### src/rtl/ksa.sv
// ---------------------------------------------------------------------------
// ksa -- RC4 key-scheduling stage.
//
// Runs the RC4 key-scheduling recurrence over a 256x8 S array that already
// holds the identity permutation. The S array lives in a shared single-port
// memory with a registered address: read data appears one cycle after the
// address is presented. Each of the 256 iterations takes six cycles:
//   RD_I -> LD_I -> RD_J -> LD_J -> WR_I -> WR_J
// which is 1536 busy cycles per run and 512 writes.
//
// Handshake: rdy is high only in IDLE. A request is accepted on a rising
// edge where en = 1 and rdy = 1. rdy drops in the following cycle and stays
// low until the run completes. en while busy is ignored (not queued). rst
// takes priority over en.
//
// Parameters:
//   KEYLEN  key length in bytes (1..8)
//
// Ports:
//   clk     in   1          clock, rising edge
//   rst     in   1          synchronous active-high reset
//   en      in   1          start request
//   rdy     out  1          idle and able to accept en
//   key     in   8*KEYLEN   key, byte 0 is the most significant byte
//   addr    out  8          S memory address
//   rddata  in   8          S memory read data (valid one cycle after addr)
//   wrdata  out  8          S memory write data
//   wren    out  1          S memory write enable
// ---------------------------------------------------------------------------
module ksa #(
  parameter int KEYLEN = 3
) (
  input  logic                  clk,
  input  logic                  rst,
  input  logic                  en,
  output logic                  rdy,
  input  logic [8*KEYLEN-1:0]   key,
  output logic [7:0]            addr,
  input  logic [7:0]            rddata,
  output logic [7:0]            wrdata,
  output logic                  wren
);

  // Key index width; a 1-byte key still gets a 1-bit counter that stays 0.
  localparam int KW = (KEYLEN > 1) ? $clog2(KEYLEN) : 1;

  typedef enum logic [2:0] {
    IDLE,
    RD_I,
    LD_I,
    RD_J,
    LD_J,
    WR_I,
    WR_J
  } state_t;

  state_t              state;
  logic [7:0]          i;
  logic [7:0]          j;
  logic [KW-1:0]       kidx;
  logic [7:0]          si;
  logic [7:0]          sj;
  logic [8*KEYLEN-1:0] key_q;

  logic [7:0]          key_byte;
  logic [7:0]          j_next;

  // Select the current key byte with a plain mux over the latched key.
  always_comb begin
    key_byte = '0;
    for (int k = 0; k < KEYLEN; k++) begin
      if (kidx == KW'(k)) begin
        key_byte = key_q[8*(KEYLEN-k)-1 -: 8];
      end
    end
  end

  // j update uses rddata in LD_I; the result only reaches addr through a
  // register, so there is no combinational rddata -> addr path.
  assign j_next = j + rddata + key_byte;

  // All outputs are registered: the value loaded on a transition is what the
  // memory sees while the FSM sits in the destination state.
  always_ff @(posedge clk) begin
    if (rst) begin
      state  <= IDLE;
      i      <= '0;
      j      <= '0;
      kidx   <= '0;
      si     <= '0;
      sj     <= '0;
      key_q  <= '0;
      rdy    <= 1'b1;
      addr   <= '0;
      wrdata <= '0;
      wren   <= 1'b0;
    end else begin
      case (state)
        IDLE: begin
          if (en) begin
            i      <= '0;
            j      <= '0;
            kidx   <= '0;
            key_q  <= key;
            rdy    <= 1'b0;
            addr   <= '0;        // RD_I presents i = 0
            wrdata <= '0;
            wren   <= 1'b0;
            state  <= RD_I;
          end
        end

        RD_I: begin
          state <= LD_I;
        end

        LD_I: begin
          si    <= rddata;
          j     <= j_next;
          addr  <= j_next;       // RD_J presents the updated j
          state <= RD_J;
        end

        RD_J: begin
          state <= LD_J;
        end

        LD_J: begin
          sj     <= rddata;
          addr   <= i;
          wrdata <= rddata;      // WR_I writes old s[j] to s[i]
          wren   <= 1'b1;
          state  <= WR_I;
        end

        WR_I: begin
          addr   <= j;
          wrdata <= si;          // WR_J writes old s[i] to s[j]
          wren   <= 1'b1;
          state  <= WR_J;
        end

        WR_J: begin
          wren   <= 1'b0;
          wrdata <= '0;
          if (i == 8'hFF) begin
            rdy   <= 1'b1;
            addr  <= '0;
            state <= IDLE;
          end else begin
            i     <= i + 8'd1;
            addr  <= i + 8'd1;
            if (kidx == KW'(KEYLEN-1)) begin
              kidx <= '0;
            end else begin
              kidx <= kidx + KW'(1);
            end
            state <= RD_I;
          end
        end

        default: begin
          rdy    <= 1'b1;
          addr   <= '0;
          wrdata <= '0;
          wren   <= 1'b0;
          state  <= IDLE;
        end
      endcase
    end
  end

endmodule

### config.mk
export PLATFORM = ihp-sg13g2
export DESIGN_NAME = ksa
export DESIGN_NICKNAME = d
export VERILOG_FILES = /design/src/rtl/ksa.sv
export SDC_FILE = /design/constraint.sdc
export NUM_CORES = 1
export LEC_CHECK = 0
export ABC_AREA = 1
export BUFFER_PORTS_ARGS = -buffer_cell sg13g2_buf_2
export CORE_ASPECT_RATIO = 1.75
export CORE_MARGIN = 25
export CORE_UTILIZATION = 35
export DETAILED_ROUTE_END_ITERATION = 8
export PLACE_DENSITY = 0.59
export SYNTH_ARGS = -nofsm -noshare
export SYNTH_HDL_FRONTEND = slang
export SYNTH_SLANG_ARGS = --single-unit
### constraint.sdc
create_clock -name clk -period 1.6 [get_ports clk]
set_input_delay 0.32 -clock clk [delete_from_list [all_inputs] [get_ports clk]]
set_output_delay 0.32 -clock clk [all_outputs]
set_load 0.02 [all_outputs]
**Yosys cells after proc, flatten, opt, wreduce, memory -nomap -nowiden**

Index checks and enable logic that the tools add are counted.

- Mux-type cells: 21
- Reduce and logical (&&, ||, !) cells: 14
- Equal/unequal tests: 12
- Add/subtract/negate cells: 4
- Bitwise logic cells: 3

Operators with widths:

| operator | number |
|---|---|
| $mux W8 | 6 |
| $pmux W8 S6 | 1 |
| $pmux W8 S2 | 2 |
| $pmux W8 S4 | 1 |
| $pmux W3 S7 | 1 |
| $add A8 B8 Y8 | 2 |
| $eq A3 B3 Y1 const B | 3 |
| $add A8 B1 Y8 const B | 1 |
| $eq A8 B8 Y1 const B | 1 |
| $reduce_and A2 Y1 | 4 |
| $eq A3 B2 Y1 const B | 2 |
| $mux W2 | 3 |
| $ne A2 B2 Y1 const B | 3 |
| $pmux W1 S3 | 2 |
| $reduce_and A3 Y1 | 2 |
| $reduce_or A5 Y1 | 1 |
| $pmux W2 S2 | 1 |
| $reduce_bool A2 Y1 | 2 |
| $reduce_or A2 Y1 | 2 |
| $eq A3 B1 Y1 const B | 1 |
| $logic_not A3 Y1 | 1 |
| $mux W1 | 3 |
| $mux W3 | 1 |
| $not A1 Y1 | 3 |
| 5 further kinds | 5 |

- Bits of input ports: 35
- Output and inout port bits: 18
- Register bits: 71

**Longest topological paths before layout**

- Depth in word-level cells: 6
- Depth in mapped cells: 20
- Gate-level depth less buffers: 19

**Least setup slack after synthesis**

No wires, ideal clock.

- Path kind: reg-to-reg
- Start: register kidx[1]
- End: register j[7]
- Stages on the path, launching flop included: 19
- Clock period less this slack: 1.518 ns
- Setup slack: 0.082 ns
- Arrival: 1.392 ns
- Library setup time: 0.126 ns
- Cell sequence: dfrbpq_1 -> inv_1 -> nor2_1 -> nand2_1 -> nand3_1 -> nand2_2 -> nand2_2 -> nand2_2 -> o21ai_1 -> nand2_1 -> nand2_2 -> nand2_2 -> nand2_2 -> nand2_2 -> nand2_2 -> nand2_2 -> nand3_1 -> nand3_1 -> a21oi_1

- Cells in the longest elaborated chain, start to end: 6

Ends and longest elaborated chain:

| element | RTL line | text |
|---|---|---|
| from (decl) | 60 | `logic [KW-1:0] kidx;` |
| from (signal assigned) | 156 | `kidx <= kidx + KW'(1);` |
| $logic_not A2 Y1 | 72 | `if (kidx == KW'(k)) begin` |
| $mux W8 (2 in a row) | 72 |  |
| $mux W8 * | 72 |  |
| $add A8 B8 Y8 * | 80 | `assign j_next = j + rddata + key_byte;` |
| $pmux W8 S2 * | 98 | `case (state)` |
| to (signal assigned) | 119 | `j <= j_next;` |
| to (decl) | 59 | `logic [7:0] j;` |

Every way passes the cells marked *; elsewhere a longest branch is shown, timed or not.
A chain may end at the register's enable or synchronous reset.

**Worst setup path after layout**

- Start: register kidx[1]
- End: register addr[7]

- Cells in the longest elaborated chain, start to end: 6

Ends and longest elaborated chain:

| element | RTL line | text |
|---|---|---|
| $logic_not A2 Y1 | 72 |  |
| $mux W8 (2 in a row) | 72 |  |
| $mux W8 * | 72 |  |
| $add A8 B8 Y8 * | 80 |  |
| $pmux W8 S6 * | 98 |  |
| to (signal assigned) | 120 | `addr <= j_next;` |
| to (signal assigned) | 130 | `addr <= i;` |
| to (signal assigned) | 137 | `addr <= j;` |
| to (decl) | 38 | `output logic [7:0] addr,` |

Marked as above.

==> metrics.yaml <==
sta:
  setup_tns_ps: -23.44
  period_needed_ps: 1619
  worst_slew_pin_slew_ps: 241.1
  holdWs_ps: 188.0
  fmax_mhz: 617.5
  min_period_over_period_pct: 101.2
  setup_viol: 2
  fin_skew_ps: 8.412
  slew_headroom_pct: 90.39
  finalHoldViolations: 0
  drv_fanout: 1
  rsz0062_at_grt: "true"
  finalWorstSetupSlack_ps: -19.49
  slew_viol_final: 0
die:
  start_util_pct: 35.93
  ios: 53
  die_area_um2: 36620
  rows: 48
  die_h_um: 235.1
  core_area_um2: 19070
  tap_cells: 0
  dieWidth_um: 155.8
pwr:
  vdd_drop_max_uv: 9862
  p_per_area_nw_per_um2: 632.0
  power_leakage_nw: 665.6
cts:
  cts_hold_buf: 0
  clockRootBuffer: "buf_8"
  clkSlewWorstSetupHoldPaths_ps: 30
  clk_latency_ps: 300
  h-tree-depth: 4
  clkSinkCount: 71
  clockBufferDepth: 2
  cts_tree: "built"
  cts_buffers: 17
grt:
  use_metal4_pct: 0.1120
  use_metal2_pct: 15.72
  grt_busiest_layer: "Metal2"
  grt_overflow: 0
  grt_pass1_wl_um: 23390
  grt_util_metal3_pct: 8.565
  antenna_found_initial: 0
  grt_start_max_net_pins: 17
  track_usage_pct: 5.898
  grt_pass1_vias: 3681
route:
  routed_wl_um: 15090
  firstDrtPassIters: 4
  num_vias: 3595
  avgRoutedWirePerCell_um: 22.83
  routed_via_density: 5.439
  drt_iter0_drc: 216
  ant_nets: 0
  post-route-drc-count: 0
logic_synthesis:
  synth_cell_types: 24
  ys_seq_elements: 71
  synth.avg_cell_area_um2: 14.74
  syn_area_um2: 6853
  synth_seq_area_share_pct: 50.76
  syn_inst: 465
  yosys_warnings: 1
setup_path:
  crit_start: "kidx[1]"
  crit_top_cell: "nand2_2"
  ff2ff_setup_slack_ps: -20
  cp.depth: 19
  critical_path.top_delay_family: "simple AND/OR/NAND/NOR gates"
  path_class: "reg2reg"
  cp-start-kind: "flop"
  r2r-end: "addr[7]"
  cp.required_ps: 1770
  cp_num_buf_inv: 2
  path_max_fanout: 3
  slowest_delay_ps: 210
  end_kind: "flop"
  r2r-start: "kidx[1]"
  reg2reg_depth: 19
  worstPathArrival_ps: 1780
  path_cells: "inv_2, buf_1, nand3_1, nand3_1, nand2b_1, nand2_2, nor2_2, o21ai_1, nand2_1, nand2_2, nand2_2, nand2_2, nand2_2, nand2_2, nand2_2, nand2_1, nand2_1, nand3_1, a21oi_1"
  slowest_stage: "dfrbpq_2"
layout:
  finalNetCount: 689
  drive_gt1_share_pct: 15.13
  area_growth_pct: 31.64
  utilization_pct: 47.30
  diodes: 0
status:
  violations: "fanout limit, setup timing"
  outcome: "complete, but fails checks"
place:
  place_ws_ps: -49.10
  gp_congestion: 0.5006
  hpwl_um: 12200
  portBuffers: 52
run:
  maxCapViolCount: 0
worst_hold_path:
  hp-class: "in2reg"
  holdPathStages: 3
  hold_path_end: "key_q[14]"
  min-delay-start: "key[14]"
==> cells by family (layout without fill, tap and decap cells) <==
family / Yosys count / count (layout) / synth area share (%)
compound gates: 156 / 156 / 21.17
xor+xnor: 19 / 19 / 4.025
buf+inv: 76 / 202 / 6.778
flops: 71 / 71 / 50.76
other cells: 1 / 71 / 0.1059
simple gates: 142 / 142 / 17.16
==> repair_timing <==
action | 4_1_cts | 5_1_grt
gates resized for setup | 4 | 10
pin swaps | 3 | 12
endpoints found under the setup margin | 3 | 16
setup buffers | 1 | 3
==> per-stage QoR <==
step | area [µm²] | instances | total power, mW
after global routing | 9021 | 661 | 5.933
after CTS | 8954 | 658 | 5.725
final | 9021 | 661 | 5.701
after detailed placement | 8139 | 631 | 3.554
after global placement | 8139 | 631 | 3.540
after floorplan | 7361 | 535 | 3.246
==> area by class of cell <==
cell class                      count  area, µm²
Inverter                           57      312.1
Multi-Input combinational cell    317       2932
Timing Repair Buffer              119      981.6
Clock inverter                      9      48.99
Tie cell                           71      515.3
Sequential cell                    71       3482
Clock buffer                       17      749.3
Fill cell                        1193      10050
==> power by group <==
| part | internal (mW) | switching (mW) |
|---|---|---|
| clock | 1.51 | 0.628 |
| sequential | 2.65 | 0.0843 |
| combinational | 0.320 | 0.506 |
| total | 4.48 | 1.22 |
==> registers in the layout, indices dropped and copies added, names as in the netlist <==
register / cells
addr: 8
i: 8
j: 8
key_q: 24
kidx: 2
rdy: 1
si: 8
state: 3
wrdata: 8
wren: 1
==> Yosys cell counts (all sizes together) <==
| cell type | count | area [µm²] |
|---|---|---|
| a21oi | 79 | 716.7 |
| nand2 | 76 | 598.8 |
| dfrbpq | 71 | 3478 |
| o21ai | 59 | 535.2 |
| inv | 57 | 310.3 |
| nor2 | 27 | 206.8 |
| buf | 19 | 154.2 |
| a22oi | 16 | 173.6 |
| xor2 | 13 | 188.7 |
| nand3 | 11 | 99.79 |
| nor3 | 11 | 99.79 |
| xnor2 | 6 | 87.09 |
| nor2b | 5 | 45.36 |
| nand2b | 4 | 36.29 |
| a21o | 2 | 25.40 |
| and2 | 2 | 18.14 |
| and3 | 2 | 25.40 |
| nand4 | 2 | 21.77 |
| nand3b | 1 | 12.70 |
| nor4 | 1 | 10.89 |
| tiehi | 1 | 7.258 |
==> worst max path at each step <==
stage	slack [ps]	endpoint
floorplan	80	j[7]
global placement	-40	j[7]
detailed placement	-50	j[7]
CTS	3	j[7]
global route	-150	addr[7]
finish	-20	addr[7]
==> placed cells by master (no fill, tap or decap), drive strengths merged <==
cell type | synthesis | routed
buf | 19 | 136
dfrbpq | 71 | 71
a21oi | 79 | 79
nor4 | 1 | 1
and3 | 2 | 2
xor2 | 13 | 13
and2 | 2 | 2
inv | 57 | 66
nand4 | 2 | 2
tiehi | 1 | 71
nor2b | 5 | 5
nand2 | 76 | 76
nand2b | 4 | 4
nor2 | 27 | 27
o21ai | 59 | 59
nand3b | 1 | 1
a22oi | 16 | 16
xnor2 | 6 | 6
nor3 | 11 | 11
nand3 | 11 | 11
a21o | 2 | 2
==> routing by layer <==
metal | up-vias | wire length, µm
Metal5 | - | 0
Metal4 | 0 | 491
Metal3 | 64 | 5998
Metal2 | 1605 | 8600
Metal1 | 1926 | -
==> worst reg2reg max path, stage by stage, from the launching register on <==
cell	delay [ps]
dfrbpq_2	210
inv_2	40
buf_1	90
nand3_1	60
nand3_1	110
nand2b_1	70
nand2_2	70
nor2_2	80
o21ai_1	100
nand2_1	60
nand2_2	60
nand2_2	40
nand2_2	50
nand2_2	30
nand2_2	70
nand2_2	40
nand2_1	50
nand2_1	40
nand3_1	120
a21oi_1	100
No activity file was read; power rests on OpenSTA's default activity.
